File: config.mk
export PLATFORM = asap7
export DESIGN_NAME = econet_coldet_flat
export DESIGN_NICKNAME = d
export VERILOG_FILES = /design/src/rtl/econet_pkg.sv /design/src/rtl/econet_coldet_if.sv /design/src/rtl/econet_sync2.sv /design/src/rtl/econet_coldet.sv /design/src/flat_wrapper.sv
export SDC_FILE = /design/constraint.sdc
export NUM_CORES = 1
export LEC_CHECK = 0
export ABC_AREA = 1
export BUFFER_PORTS_ARGS = -buffer_cell BUFx2_ASAP7_75t_R
export CAP_MARGIN = 15
export CELL_PAD_IN_SITES_DETAIL_PLACEMENT = 0
export CELL_PAD_IN_SITES_GLOBAL_PLACEMENT = 2
export CORE_AREA = 1.5 1.5 10.1 10.3
export CORNER = BC
export DETAILED_ROUTE_END_ITERATION = 8
export DIE_AREA = 0 0 11.6 11.8
export GPL_TIMING_DRIVEN = 1
export PLACE_DENSITY = 0.95
export REMOVE_ABC_BUFFERS = 1
export SETUP_SLACK_MARGIN = 2.0
export SYNTH_ARGS = -nofsm -noshare
export SYNTH_HDL_FRONTEND = slang
export SYNTH_SLANG_ARGS = --single-unit
File: constraint.sdc
# times in ps, capacitances in fF
create_clock -name clk -period 525 [get_ports clk]
set_clock_uncertainty 15 [all_clocks]
set_input_delay 105 -clock clk [delete_from_list [all_inputs] [get_ports clk]]
set_output_delay 105 -clock clk [all_outputs]
set_load 1 [all_outputs]
File: src/rtl/econet_pkg.sv
// Shared definitions for the Econet collision-detect block: FSM encoding,
// register word layout and reset values.
package econet_pkg;

    localparam int DATA_W = 32;
    localparam int LANES  = DATA_W / 8;
    localparam int FILT_W = 4;
    localparam int EVC_W  = 8;

    typedef enum logic [1:0] {
        ST_IDLE   = 2'd0,
        ST_RISE   = 2'd1,
        ST_ACTIVE = 2'd2,
        ST_FALL   = 2'd3
    } coldet_fsm_e;

    localparam int BIT_IRQ_EN = 0;
    localparam int BIT_STICKY = 1;
    localparam int BIT_STATE  = 2;
    localparam int BIT_SYNC   = 3;
    localparam int FILT_LSB   = 8;
    localparam int EVC_LSB    = 16;

    localparam int LANE_CTRL  = 0;
    localparam int LANE_FILT  = 1;
    localparam int LANE_EVC   = 2;

    localparam logic [FILT_W-1:0] FILT_LEN_RST = 4'h3;

endpackage

File: src/rtl/econet_coldet_if.sv
// Register bus between a host and the collision-detect block.
interface econet_coldet_if;
    import econet_pkg::*;

    logic [LANES-1:0]  wr;
    logic              select;
    logic [DATA_W-1:0] data_in;
    logic [DATA_W-1:0] data_out;

    modport master (
        output wr,
        output select,
        output data_in,
        input  data_out
    );

    modport slave (
        input  wr,
        input  select,
        input  data_in,
        output data_out
    );

endinterface

File: src/rtl/econet_sync2.sv
// Two-flop synchronizer for asynchronous Econet line inputs.
module econet_sync2 (
    input  logic clk,
    input  logic reset,
    input  logic d,
    output logic q
);

    logic sync_p0;
    logic sync_p1;

    always_ff @(posedge clk) begin
        if (!reset) begin
            sync_p0 <= 1'b0;
            sync_p1 <= 1'b0;
        end else begin
            sync_p0 <= d;
            sync_p1 <= sync_p0;
        end
    end

    assign q = sync_p1;

endmodule

File: src/rtl/econet_coldet.sv
// Econet collision detector: synchronizes the raw collision line, debounces it
// with a programmable run-length filter and reports events via a register word.
module econet_coldet
    import econet_pkg::*;
(
    input  logic            clk,
    input  logic            reset,
    econet_coldet_if.slave  bus,
    input  logic            collision_detect,
    output logic            coldet_state,
    output logic            coldet_interrupt
);

    localparam logic [FILT_W-1:0] RUN_ONE = {{(FILT_W-1){1'b0}}, 1'b1};
    localparam logic [EVC_W-1:0]  EVC_ONE = {{(EVC_W-1){1'b0}}, 1'b1};

    function automatic logic [EVC_W-1:0] sat_inc(input logic [EVC_W-1:0] v);
        return (v == {EVC_W{1'b1}}) ? v : v + EVC_ONE;
    endfunction

    logic              sync_raw;
    coldet_fsm_e       state_q;
    coldet_fsm_e       state_d;
    logic [FILT_W-1:0] run_q;
    logic [FILT_W-1:0] run_d;
    logic              run_done;
    logic              event_rise;

    logic              irq_en_q;
    logic              sticky_q;
    logic [FILT_W-1:0] filt_len_q;
    logic [EVC_W-1:0]  evcount_q;

    logic              wr_en;
    logic [LANES-1:0]  lane_we;

    econet_sync2 u_sync (
        .clk   (clk),
        .reset (reset),
        .d     (collision_detect),
        .q     (sync_raw)
    );

    assign wr_en   = bus.select && (bus.wr != '0);
    assign lane_we = wr_en ? bus.wr : '0;

    // Comparing against the live filt_len lets a lowered threshold finish a run at once.
    assign run_done = (run_q >= filt_len_q);

    always_ff @(posedge clk) begin
        if (!reset) begin
            state_q <= ST_IDLE;
            run_q   <= '0;
        end else begin
            state_q <= state_d;
            run_q   <= run_d;
        end
    end

    always_comb begin
        state_d    = state_q;
        run_d      = run_q;
        event_rise = 1'b0;
        case (state_q)
            ST_IDLE: begin
                if (sync_raw) begin
                    if (filt_len_q == '0) begin
                        state_d    = ST_ACTIVE;
                        run_d      = '0;
                        event_rise = 1'b1;
                    end else begin
                        state_d = ST_RISE;
                        run_d   = RUN_ONE;
                    end
                end
            end
            ST_RISE: begin
                if (!sync_raw) begin
                    state_d = ST_IDLE;
                    run_d   = '0;
                end else if (run_done) begin
                    state_d    = ST_ACTIVE;
                    run_d      = '0;
                    event_rise = 1'b1;
                end else begin
                    run_d = run_q + RUN_ONE;
                end
            end
            ST_ACTIVE: begin
                if (!sync_raw) begin
                    if (filt_len_q == '0) begin
                        state_d = ST_IDLE;
                        run_d   = '0;
                    end else begin
                        state_d = ST_FALL;
                        run_d   = RUN_ONE;
                    end
                end
            end
            ST_FALL: begin
                if (sync_raw) begin
                    state_d = ST_ACTIVE;
                    run_d   = '0;
                end else if (run_done) begin
                    state_d = ST_IDLE;
                    run_d   = '0;
                end else begin
                    run_d = run_q + RUN_ONE;
                end
            end
            default: begin
                state_d = ST_IDLE;
                run_d   = '0;
            end
        endcase
    end

    always_ff @(posedge clk) begin
        if (!reset) begin
            irq_en_q   <= 1'b0;
            sticky_q   <= 1'b0;
            filt_len_q <= FILT_LEN_RST;
            evcount_q  <= '0;
        end else begin
            if (lane_we[LANE_CTRL]) begin
                irq_en_q <= bus.data_in[BIT_IRQ_EN];
            end
            // A new event outranks a simultaneous write-one-to-clear.
            if (event_rise) begin
                sticky_q <= 1'b1;
            end else if (lane_we[LANE_CTRL] && bus.data_in[BIT_STICKY]) begin
                sticky_q <= 1'b0;
            end
            if (lane_we[LANE_FILT]) begin
                filt_len_q <= bus.data_in[FILT_LSB +: FILT_W];
            end
            if (lane_we[LANE_EVC]) begin
                evcount_q <= event_rise ? EVC_ONE : '0;
            end else if (event_rise) begin
                evcount_q <= sat_inc(evcount_q);
            end
        end
    end

    assign coldet_state     = (state_q == ST_ACTIVE) || (state_q == ST_FALL);
    assign coldet_interrupt = sticky_q & irq_en_q;

    always_comb begin
        bus.data_out                          = '0;
        bus.data_out[BIT_IRQ_EN]              = irq_en_q;
        bus.data_out[BIT_STICKY]              = sticky_q;
        bus.data_out[BIT_STATE]               = coldet_state;
        bus.data_out[BIT_SYNC]                = sync_raw;
        bus.data_out[FILT_LSB +: FILT_W]      = filt_len_q;
        bus.data_out[EVC_LSB +: EVC_W]        = evcount_q;
    end

endmodule

File: src/flat_wrapper.sv
// flat-port wrapper written by rule: the top's interface ports become plain ports
module econet_coldet_flat import econet_pkg::*;
  (clk, reset, collision_detect, coldet_state, coldet_interrupt, bus_wr, bus_select, bus_data_in, bus_data_out);
  econet_coldet_if bus_i ();
  input  logic clk;
  input  logic reset;
  input  logic collision_detect;
  output logic coldet_state;
  output logic coldet_interrupt;
  input wire logic [$bits(bus_i.wr)-1:0] bus_wr;
  input wire logic [$bits(bus_i.select)-1:0] bus_select;
  input wire logic [$bits(bus_i.data_in)-1:0] bus_data_in;
  output wire logic [$bits(bus_i.data_out)-1:0] bus_data_out;
  assign bus_i.wr = bus_wr;
  assign bus_i.select = bus_select;
  assign bus_i.data_in = bus_data_in;
  assign bus_data_out = bus_i.data_out;
  econet_coldet u_core (.clk(clk), .reset(reset), .bus(bus_i), .collision_detect(collision_detect), .coldet_state(coldet_state), .coldet_interrupt(coldet_interrupt));
endmodule
==> results.py, run 1 <==
metrics = {
    "power": {
        "power_switching_uw": 38.8,
        "pwr-share-seq": 0.536,
        "vdd_ir_drop_max_mv": 1.10,
        "power_density_nw_per_um2": 5150,
        "power_frac_comb": 0.206,
        "power_frac_clock": 0.258,
        "p_leak_uw": 0.0144,
        "swShare": 0.302,
        "cellInternalPower_uw": 89.9,
    },
    "grt": {
        "grt_pass1_wl_um": 641,
        "grt_pass1_vias": 1366,
        "grt_max_degree": 13,
        "track_usage": 0.0361,
        "grt.overflow.total": 0,
    },
    "setup_path": {
        "critPathLaunchType": "flip-flop",
        "timing.rr.end": "u_core.evcount_q[4]",
        "crit_buf_inv": 2,
        "worstPathCellList": "INVx1 > BUFx2",
        "cp.required_ps": 405,
        "timing.rr.start": "u_core.filt_len_q[3]",
        "r2r_slack_ps": 310,
        "cp_max_fo": 3,
        "slowest_delay_ps": 49,
        "critical_path_class": "flip-flop to primary output",
        "critPathTopFamily": "flip-flops",
        "worstPathArrival_ps": 124,
        "slowest_stage": "DFFHQNx1",
        "end_kind": "primary output",
        "reg2reg_depth": 9,
    },
    "sta": {
        "drv_slew": 0,
        "max_freq_ghz": 4.10,
        "period_minus_slack_ps": 244,
        "hold_viol": 0,
        "slew_headroom": 0.818,
        "timing.hold.ws_ps": 19.9,
        "rsz0062_at_grt": "no",
        "min_period_over_period": 0.464,
        "worstMarginPinSlew_ps": 58.4,
        "fin_setup_tns_ps": 0,
        "setup-violations-final": 0,
    },
    "synth": {
        "synth_cells": 191,
        "synthDistinctLibCells": 25,
        "synth_top_area_share": 0.297,
        "syn_avg_cell_area_sq_um": 0.113,
        "yosysSeqAreaShare": 0.297,
        "netlist_area_sq_um": 21.6,
        "synthTopCellsByArea": "DFFHQNx1 (30%), NOR2x1 (7.7%), BUFx2 (7.1%), OAI21x1 (7.0%), INVx1 (6.5%)",
        "ys_top_cells_by_count": "INVx1 (32), DFFHQNx1 (22), BUFx2 (21)",
        "ys.warnings.count": 1,
        "synth.largest_area_cell": "DFFHQNx1",
        "ys.flop_type": "DFFHQNx1",
        "yosysMostFrequentCell": "INVx1",
        "synth-async-reset-ratio": 0,
        "synth-seq-cells": 22,
    },
    "layout": {
        "drive_gt1_frac": 0.344,
        "nets": 259,
        "num-fill-cells": 378,
        "n_antenna_cell": 0,
        "syn_to_final_growth_pct": 15.6,
    },
    "drt": {
        "drcViolationCount": 0,
        "via_per_inst": 4.94,
        "avgRoutedWirePerCell_um": 1.39,
        "wl_m4_um": 38,
        "vias": 1392,
        "drt_iter0_markers": 8,
        "wl_m2_um": 160,
        "drt-total-wl_um": 393,
        "drt_first_pass_iters": 2,
        "antenna_left": 0,
        "dr_wl_m3_um": 175,
        "top_layer": "M5",
    },
    "clock_network": {
        "max-clock-path-buffers": 2,
        "clk_latency_ps": 36,
        "postCtsSetupBuffers": 0,
        "post_cts_resized": 0,
        "cts_made_buffers": 3,
        "hold_buffers": 0,
        "cts_tree": "done",
        "cts-root-buf": "BUFx2",
        "cts_sinks": 22,
        "clkTransAtPathRegs_ps": 29,
        "cts_max_level": 1,
    },
    "floorplanning": {
        "dieWidth_um": 11.6,
        "rows": 32,
        "num_io_pins": 74,
        "die_h_um": 11.8,
        "core-area_sq_um": 74.2,
        "floorplan.initialDensity": 0.291,
        "die-area_sq_um": 137,
    },
    "min_path": {
        "hp-class": "flip-flop to flip-flop",
        "hold_depth": 1,
        "min_from": "u_core.u_sync.sync_p0",
        "hold_path_end": "u_core.u_sync.q",
    },
    "place": {
        "place.gp.congestion": 0.520,
        "dp_hpwl_um": 343,
        "port_buffers": 30,
    },
    "outcome": {
        "status": "completed",
    },
    "flow_run": {
        "maxCapViolations": 0,
    },
}
-- area by class of cell --
type / count / area (sq um) / share of cell area
tie cells: 16 / 0.700 / 0.0280
multi-input cells: 109 / 11.8 / 0.471
repair buffers: 30 / 2.19 / 0.0875
clock buffers: 4 / 0.335 / 0.0134
inverters: 37 / 1.71 / 0.0683
flip-flops and latches: 22 / 6.42 / 0.257
well taps: 64 / 1.87 / 0.0747
-- cells by family (layout without fill, tap and decap cells) --
group / after synthesis / count (layout) / synth area share
buffers and inverters: 59 / 71 / 0.156
other: 1 / 16 / 0.00202
flip-flops: 22 / 22 / 0.297
XOR/XNOR: 5 / 5 / 0.0371
AND/OR/NAND/NOR: 58 / 58 / 0.276
AO/OA/AOI/OAI: 46 / 46 / 0.231
-- sequential cells by signal, summed over array words and instances, names as in the netlist --
| register | cells |
|---|---|
| u_core.u_sync.q | 1 |
| u_core.filt_len_q | 4 |
| u_core.evcount_q | 8 |
| u_core.u_sync.sync_p0 | 1 |
| u_core.state_q | 2 |
| u_core.run_q | 4 |
| u_core.irq_en_q | 1 |
| u_core.sticky_q | 1 |
-- power groups by stage --
stage	Combinational, uW	Clock (uW)	Sequential (uW)
CTS	26.7	33.7	69.0
global route	28.1	35.3	69.3
floorplan	20.4	0	71.1
finish	26.5	33.3	69.0
global placement	26.5	0	71.4
detailed placement	26.6	0	71.5
-- per-layer routing --
| metal | vias up | GRT usage |
|---|---|---|
| M7 | - | 0 |
| M6 | 0 | 0 |
| M5 | 0 | 0.0109 |
| M4 | 26 | 0.0179 |
| M3 | 70 | 0.0699 |
| M2 | 694 | 0.0775 |
| M1 | 602 | - |
-- how the worst max path moves through the flow --
stage | start | end | slack (ps) | depth (start not counted)
2_1_floorplan | reset | u_core.evcount_q[2] | 315 | 4
3_3_place_gp | reset | u_core.evcount_q[3] | 267 | 5
3_5_place_dp | reset | u_core.evcount_q[3] | 268 | 5
4_1_cts | u_core.evcount_q[5] | bus_data_out[21] | 280 | 2
5_1_grt | u_core.evcount_q[5] | bus_data_out[21] | 276 | 2
6_report | u_core.evcount_q[5] | bus_data_out[21] | 281 | 2
-- cells in the final DEF, fill, tap and decap left out --
cell	instances
BUFx2	33
INVx1	32
DFFHQNx1	22
NOR2x1	19
NAND2x1	16
TIELOx1	16
OAI21x1	13
OA21x2	13
AOI21x1	11
AND2x2	10
AO21x1	8
INVx2	4
XOR2x2	4
NAND2x2	3
AND3x1	2
NOR2x2	2
NAND3x2	2
INVx3	1
XNOR2x2	1
AND2x4	1
NOR3x1	1
NAND3x1	1
OR3x1	1
AOI211x1	1
BUFx4f	1
-- through the flow --
step | utilization | cells | total power (uW) | setup WS (ps) | area, sq um
6_report | 0.337 | 282 | 129 | 281 | 25.0
5_1_grt | 0.337 | 282 | 133 | 276 | 25.0
4_1_cts | 0.337 | 282 | 129 | 280 | 25.0
3_5_place_dp | 0.332 | 278 | 98.0 | 268 | 24.7
3_3_place_gp | 0.332 | 278 | 98.0 | 267 | 24.7
2_1_floorplan | - | 184 | 91.5 | 315 | 20.6
-- worst reg2reg max path, stage delays in order (launching register included) --
cell	delay, ps
DFFHQNx1	55
AND2x4	21
NAND2x2	8
NAND2x2	15
NAND2x2	11
INVx2	7
OAI21x1	16
OAI21x1	34
NAND2x1	12
AOI21x1	10
Note: power is estimated with default switching activity, not from simulation.
==> inputs of run 2 (changes only) <==
--- a/config.mk
+++ b/config.mk
@@ -5,17 +5,17 @@
 export SDC_FILE = /design/constraint.sdc
 export NUM_CORES = 1
 export LEC_CHECK = 0
-export ABC_AREA = 1
+export ABC_AREA = 0
 export BUFFER_PORTS_ARGS = -buffer_cell BUFx2_ASAP7_75t_R
 export CAP_MARGIN = 15
 export CELL_PAD_IN_SITES_DETAIL_PLACEMENT = 0
 export CELL_PAD_IN_SITES_GLOBAL_PLACEMENT = 2
-export CORE_AREA = 1.5 1.5 10.1 10.3
+export CORE_AREA = 1.5 1.5 10.6 10.8
 export CORNER = BC
 export DETAILED_ROUTE_END_ITERATION = 8
-export DIE_AREA = 0 0 11.6 11.8
+export DIE_AREA = 0 0 12.1 12.3
 export GPL_TIMING_DRIVEN = 1
-export PLACE_DENSITY = 0.95
+export PLACE_DENSITY = 0.84
 export REMOVE_ABC_BUFFERS = 1
 export SETUP_SLACK_MARGIN = 2.0
 export SYNTH_ARGS = -nofsm -noshare
==> constraint.sdc (replaced) <==
# times in ps, capacitances in fF
create_clock -name clk -period 210 [get_ports clk]
set_clock_uncertainty 15 [all_clocks]
set_input_delay 42 -clock clk [delete_from_list [all_inputs] [get_ports clk]]
set_output_delay 42 -clock clk [all_outputs]
set_load 1 [all_outputs]
==> results.py, run 2 <==
metrics = {
    "synth": {
        "ys.flop_type": "DFFHQNx1",
        "syn_avg_cell_area_sq_um": 0.119,
        "synth.largest_area_cell": "DFFHQNx1",
        "ys.warnings.count": 1,
        "synth_cells": 160,
        "synthDistinctLibCells": 31,
        "synth-async-reset-ratio": 0,
        "synth-seq-cells": 22,
        "synth_top_area_share": 0.336,
        "yosysSeqAreaShare": 0.336,
        "synthTopCellsByArea": "DFFHQNx1 (34%), BUFx2 (8.4%), AO31x2 (6.1%), INVx1 (5.9%), NAND2x1 (5.0%)",
        "netlist_area_sq_um": 19.1,
        "ys_top_cells_by_count": "INVx1 (26), BUFx2 (22), DFFHQNx1 (22)",
        "yosysMostFrequentCell": "INVx1",
    },
    "drt": {
        "drt_iter0_markers": 23,
        "drt_first_pass_iters": 2,
        "antenna_left": 0,
        "avgRoutedWirePerCell_um": 1.44,
        "drcViolationCount": 0,
        "drt-total-wl_um": 384,
        "via_per_inst": 5.10,
        "vias": 1362,
    },
    "grt": {
        "track_usage": 0.0316,
        "grt_max_degree": 19,
        "grt_pass1_vias": 1274,
        "grt_pass1_wl_um": 612,
        "grt.overflow.total": 0,
    },
    "clock_network": {
        "clk_latency_ps": 35,
        "clkTransAtPathRegs_ps": 28,
        "cts_max_level": 1,
        "cts_tree": "done",
        "max-clock-path-buffers": 2,
        "cts-root-buf": "BUFx2",
        "cts_sinks": 22,
        "cts_made_buffers": 3,
    },
    "setup_path": {
        "r2r_slack_ps": 6,
        "worstPathCellList": "AND4x1 > NOR2x1 > OR3x2 > OR2x2 > OR4x1 > AOI21x1",
        "timing.rr.start": "u_core.filt_len_q[2]",
        "slowest_delay_ps": 48,
        "critical_path_class": "flip-flop to flip-flop",
        "timing.rr.end": "u_core.evcount_q[7]",
        "critical_path_depth": 6,
        "critPathTopFamily": "simple AND/OR/NAND/NOR gates",
        "crit_buf_inv": 0,
        "slowest_stage": "DFFHQNx1",
        "end_kind": "flip-flop",
        "worstPathArrival_ps": 216,
        "critPathCapture": "u_core.evcount_q[7]",
        "critPathLaunchType": "flip-flop",
        "cp.required_ps": 222,
        "critPathLaunch": "u_core.filt_len_q[2]",
        "reg2reg_depth": 6,
        "cp_max_fo": 4,
    },
    "power": {
        "power_density_nw_per_um2": 12400,
        "p_leak_uw": 0.0151,
        "swShare": 0.280,
        "power_frac_comb": 0.201,
        "pwr-share-seq": 0.570,
        "power_switching_uw": 82.5,
        "power_frac_clock": 0.229,
        "vdd_ir_drop_max_mv": 2.23,
        "cellInternalPower_uw": 212,
    },
    "sta": {
        "setup-violations-final": 0,
        "worstMarginPinSlew_ps": 51.3,
        "slew_headroom": 0.840,
        "period_minus_slack_ps": 204,
        "hold_viol": 0,
        "fin_setup_tns_ps": 0,
        "rsz0062_at_grt": "yes",
        "max_freq_ghz": 4.90,
        "min_period_over_period": 0.972,
        "finalWorstSetupSlack_ps": 5.80,
        "drv_slew": 0,
    },
    "place": {
        "dp_cells": 257,
        "port_buffers": 30,
        "pre_cts_ws_ps": -4.94,
        "place.gp.congestion": 0.513,
        "dp_hpwl_um": 314,
    },
    "floorplanning": {
        "die-area_sq_um": 149,
        "floorplan.initialDensity": 0.230,
        "num_io_pins": 74,
        "dieWidth_um": 12.1,
        "core-area_sq_um": 83.3,
        "die_h_um": 12.3,
        "rows": 34,
    },
    "layout": {
        "syn_to_final_growth_pct": 24.4,
        "drive_gt1_frac": 0.442,
        "layout_common_cells": "BUFx2 (34), INVx1 (26), DFFHQNx1 (22)",
        "largest_reg_flops": 8,
        "n_antenna_cell": 0,
        "regMostFlops": "u_core.evcount_q",
        "largestRegisters": "u_core.evcount_q: 8 flops, u_core.filt_len_q: 4 flops, u_core.run_q: 4 flops",
        "fin_cells": 267,
        "num-fill-cells": 423,
        "mostFrequentLayoutCell": "BUFx2",
        "nets": 241,
    },
    "outcome": {
        "status": "completed",
    },
    "min_path": {
        "hp-class": "input port to flip-flop",
        "min_from": "bus_data_in[11]",
    },
    "flow_run": {
        "maxCapViolations": 0,
    },
}
[run 2: changes by cell type after synthesis, sizes merged, moves of 9 or more]
| cell | change |
|---|---|
| NOR2 | -13 |
| OAI21 | -12 |
| AOI21 | -10 |
| AND3 | +9 |
| INV | -9 |
[run 2: layer usage]
layer / GRT usage / vias to the layer above / wire length (um)
M5: 0.0130 / 0 / 20
M2: 0.0658 / 683 / 160
M7: 0 / - / 0
M4: 0.0130 / 26 / 29
M1: - / 578 / -
M3: 0.0624 / 75 / 174
M6: 0 / 0 / 0
[run 2: power by group through the flow]
| stage | Clock [uW] | Sequential [uW] | Combinational [uW] |
|---|---|---|---|
| after detailed placement | 0 | 175 | 55.0 |
| after global placement | 0 | 174 | 54.9 |
| after floorplan | 0 | 176 | 34.4 |
| final | 67.4 | 168 | 59.1 |
| after global routing | 75.6 | 169 | 62.5 |
| after CTS | 70.6 | 168 | 55.9 |
[run 2: worst min path at each step]
stage                            to  slack, ps  cells past startpoint
5_1_grt        u_core.filt_len_q[3]          7                      2
3_3_place_gp    u_core.evcount_q[7]         21                      1
4_1_cts        u_core.filt_len_q[3]          8                      2
2_1_floorplan   u_core.evcount_q[7]         20                      1
3_5_place_dp    u_core.evcount_q[7]         21                      1
6_report       u_core.filt_len_q[3]          9                      2
[run 2: final cells by class]
type / count / area [sq um] / share of cell area
inverters: 28 / 1.25 / 0.0527
flip-flops and latches: 22 / 6.42 / 0.270
well taps: 68 / 1.98 / 0.0834
tie cells: 16 / 0.700 / 0.0294
multi-input cells: 86 / 9.81 / 0.413
repair buffers: 44 / 3.40 / 0.143
clock buffers: 3 / 0.219 / 0.00920
[run 2: timing repair]
action | in CTS | in global routing
pin swaps | 1 | 5
setup buffers | 1 | 5
endpoints found under the hold margin | 1 | 0
hold buffers | 1 | 0
gates cloned | 0 | 0
setup endpoints to repair | 1 | 7
resized for setup | 1 | 1
[run 2: cells by family after synthesis]
group	share of synthesized area
fa+ha+maj	0.00686
other cells	0.00229
xor+xnor	0.00839
compound gates	0.217
flops	0.336
simple gates	0.272
buf+inv	0.157
[run 2: per-stage QoR]
stage               cell area [sq um]  utilization  power (uW)  hold WS, ps
floorplan                        18.0            -         210         20.1
global placement                 22.8        0.274         229         21.0
detailed placement               22.8        0.274         230         21.3
CTS                              23.2        0.279         295         7.99
global route                     23.8        0.286         307         6.59
finish                           23.8        0.286         294         8.89
==> inputs of run 3 (changes only) <==
--- a/config.mk
+++ b/config.mk
@@ -16,7 +16,6 @@
 export DIE_AREA = 0 0 12.1 12.3
 export GPL_TIMING_DRIVEN = 1
 export PLACE_DENSITY = 0.84
-export REMOVE_ABC_BUFFERS = 1
 export SETUP_SLACK_MARGIN = 2.0
 export SYNTH_ARGS = -nofsm -noshare
 export SYNTH_HDL_FRONTEND = slang
==> results.py, run 3 (synthesis results as in run 2) <==
metrics = {
    "clock_network": {
        "postCtsSetupBuffers": 0,
        "cts-root-buf": "BUFx2",
        "cts_tree": "done",
        "cts_max_level": 1,
        "max-clock-path-buffers": 2,
        "cts_made_buffers": 3,
        "cts_sinks": 22,
        "clk_latency_ps": 37,
        "clkTransAtPathRegs_ps": 32,
    },
    "floorplanning": {
        "num_io_pins": 74,
        "core-area_sq_um": 83.3,
        "dieWidth_um": 12.1,
        "die-area_sq_um": 149,
        "floorplan.initialDensity": 0.230,
        "rows": 34,
        "die_h_um": 12.3,
    },
    "layout": {
        "regMostFlops": "u_core.evcount_q",
        "largestRegisters": "u_core.evcount_q: 8 flops, u_core.filt_len_q: 4 flops, u_core.run_q: 4 flops",
        "drive_gt1_frac": 0.431,
        "largest_reg_flops": 8,
        "layout_common_cells": "BUFx2 (34), INVx1 (26), DFFHQNx1 (22)",
        "syn_to_final_growth_pct": 23.1,
        "num-fill-cells": 394,
        "nets": 238,
        "mostFrequentLayoutCell": "BUFx2",
        "fin_util": 0.283,
        "n_antenna_cell": 0,
    },
    "drt": {
        "drcViolationCount": 0,
        "drt_first_pass_iters": 4,
        "avgRoutedWirePerCell_um": 1.42,
        "drt_iter0_markers": 36,
        "vias": 1407,
        "antenna_left": 0,
        "via_per_inst": 5.31,
        "drt-total-wl_um": 377,
    },
    "grt": {
        "gr-max-usage-layer": "M3",
        "track_usage": 0.0312,
        "grt_pass1_vias": 1351,
        "grt.overflow.total": 0,
        "grt_use_m2": 0.0586,
        "grtUsagem3": 0.0610,
        "grt_max_degree": 19,
        "grt_pass1_wl_um": 601,
        "use_m4": 0.0188,
    },
    "power": {
        "p_leak_uw": 0.0147,
        "vdd_ir_drop_max_mv": 3.05,
        "power_density_nw_per_um2": 12700,
    },
    "sta": {
        "worstMarginPinSlew_ps": 53.0,
        "period_minus_slack_ps": 202,
        "setup-violations-final": 0,
        "slew_headroom": 0.834,
        "rsz0062_at_grt": "no",
        "hold_viol": 0,
        "max_freq_ghz": 4.96,
        "min_period_over_period": 0.961,
        "fin_setup_tns_ps": 0,
        "drv_slew": 0,
    },
    "setup_path": {
        "cp_max_fo": 4,
        "critPathLaunchType": "flip-flop",
        "r2r_slack_ps": 8,
        "end_kind": "flip-flop",
        "timing.rr.start": "u_core.filt_len_q[2]",
        "reg2reg_depth": 6,
        "cp.required_ps": 224,
        "critical_path_class": "flip-flop to flip-flop",
        "worstPathArrival_ps": 216,
        "critPathLaunch": "u_core.filt_len_q[2]",
    },
    "min_path": {
        "min_from": "bus_data_in[11]",
        "hold_depth": 2,
        "hp-class": "input port to flip-flop",
    },
    "place": {
        "place.gp.congestion": 0.497,
        "port_buffers": 30,
        "dp_hpwl_um": 314,
    },
    "flow_run": {
        "maxCapViolations": 0,
    },
    "outcome": {
        "status": "completed",
    },
}
[run 3: cell types whose count changed in the layout (fill, tap and decap cells not counted)]
cell and delta:
NAND2x2 -1, BUFx3 -3, NAND2x1 +1, INVx3 +1
[run 3: repair_timing]
action                     CTS  global route
gates resized for setup      0             1
hold buffers                 1             0
setup endpoints to repair    0             1
hold endpoints to repair     1             0
[run 3: path summary, 6_finish.rpt]
check                              end
setup / recovery   u_core.evcount_q[7]
setup reg to reg   u_core.evcount_q[7]
hold reg to reg    u_core.evcount_q[7]
hold / removal    u_core.filt_len_q[3]
[run 3: critical path, cell delays in order (launching register included)]
cell	delay, ps
DFFHQNx1	50
AND4x1	27
NOR2x1	10
OR3x2	30
OR2x2	22
OR4x1	30
AOI21x1	10
[run 3: per-layer routing]
layer | up-vias | wire length [um]
M2 | 720 | 131
M4 | 35 | 39
M6 | 0 | 0
M5 | 0 | 29
M7 | - | 0
M1 | 574 | -
M3 | 78 | 177
[run 3: power by group]
| part | total [uW] | internal [uW] | switching (uW) | leakage, uW |
|---|---|---|---|---|
| clock | 75.4 | 22.3 | 53.1 | 0.000179 |
| sequential | 168 | 164 | 4.65 | 0.00354 |
| combinational | 55.8 | 26.4 | 29.3 | 0.0110 |
[run 3: cell type report]
class / count / area (sq um) / area share
multi-input cells: 86 / 9.75 / 0.414
inverters: 28 / 1.25 / 0.0533
repair buffers: 41 / 3.13 / 0.133
well taps: 68 / 1.98 / 0.0843
tie cells: 16 / 0.700 / 0.0297
flip-flops and latches: 22 / 6.42 / 0.273
clock inverters: 1 / 0.0729 / 0.00310
clock buffers: 3 / 0.219 / 0.00929
[run 3: stage by stage]
| stage | cell area [sq um] | setup WS [ps] | cells | power [uW] | hold slack [ps] |
|---|---|---|---|---|---|
| after floorplan | 19.8 | 3.21 | 175 | 221 | 20.1 |
| final | 23.5 | 8.21 | 265 | 299 | 7.27 |
| after detailed placement | 23.1 | 5.10 | 260 | 230 | 21.5 |
| after global routing | 23.5 | 2.08 | 265 | 310 | 5.36 |
| after CTS | 23.4 | 5.94 | 265 | 302 | 6.42 |
| after global placement | 23.1 | 4.21 | 260 | 229 | 21.1 |
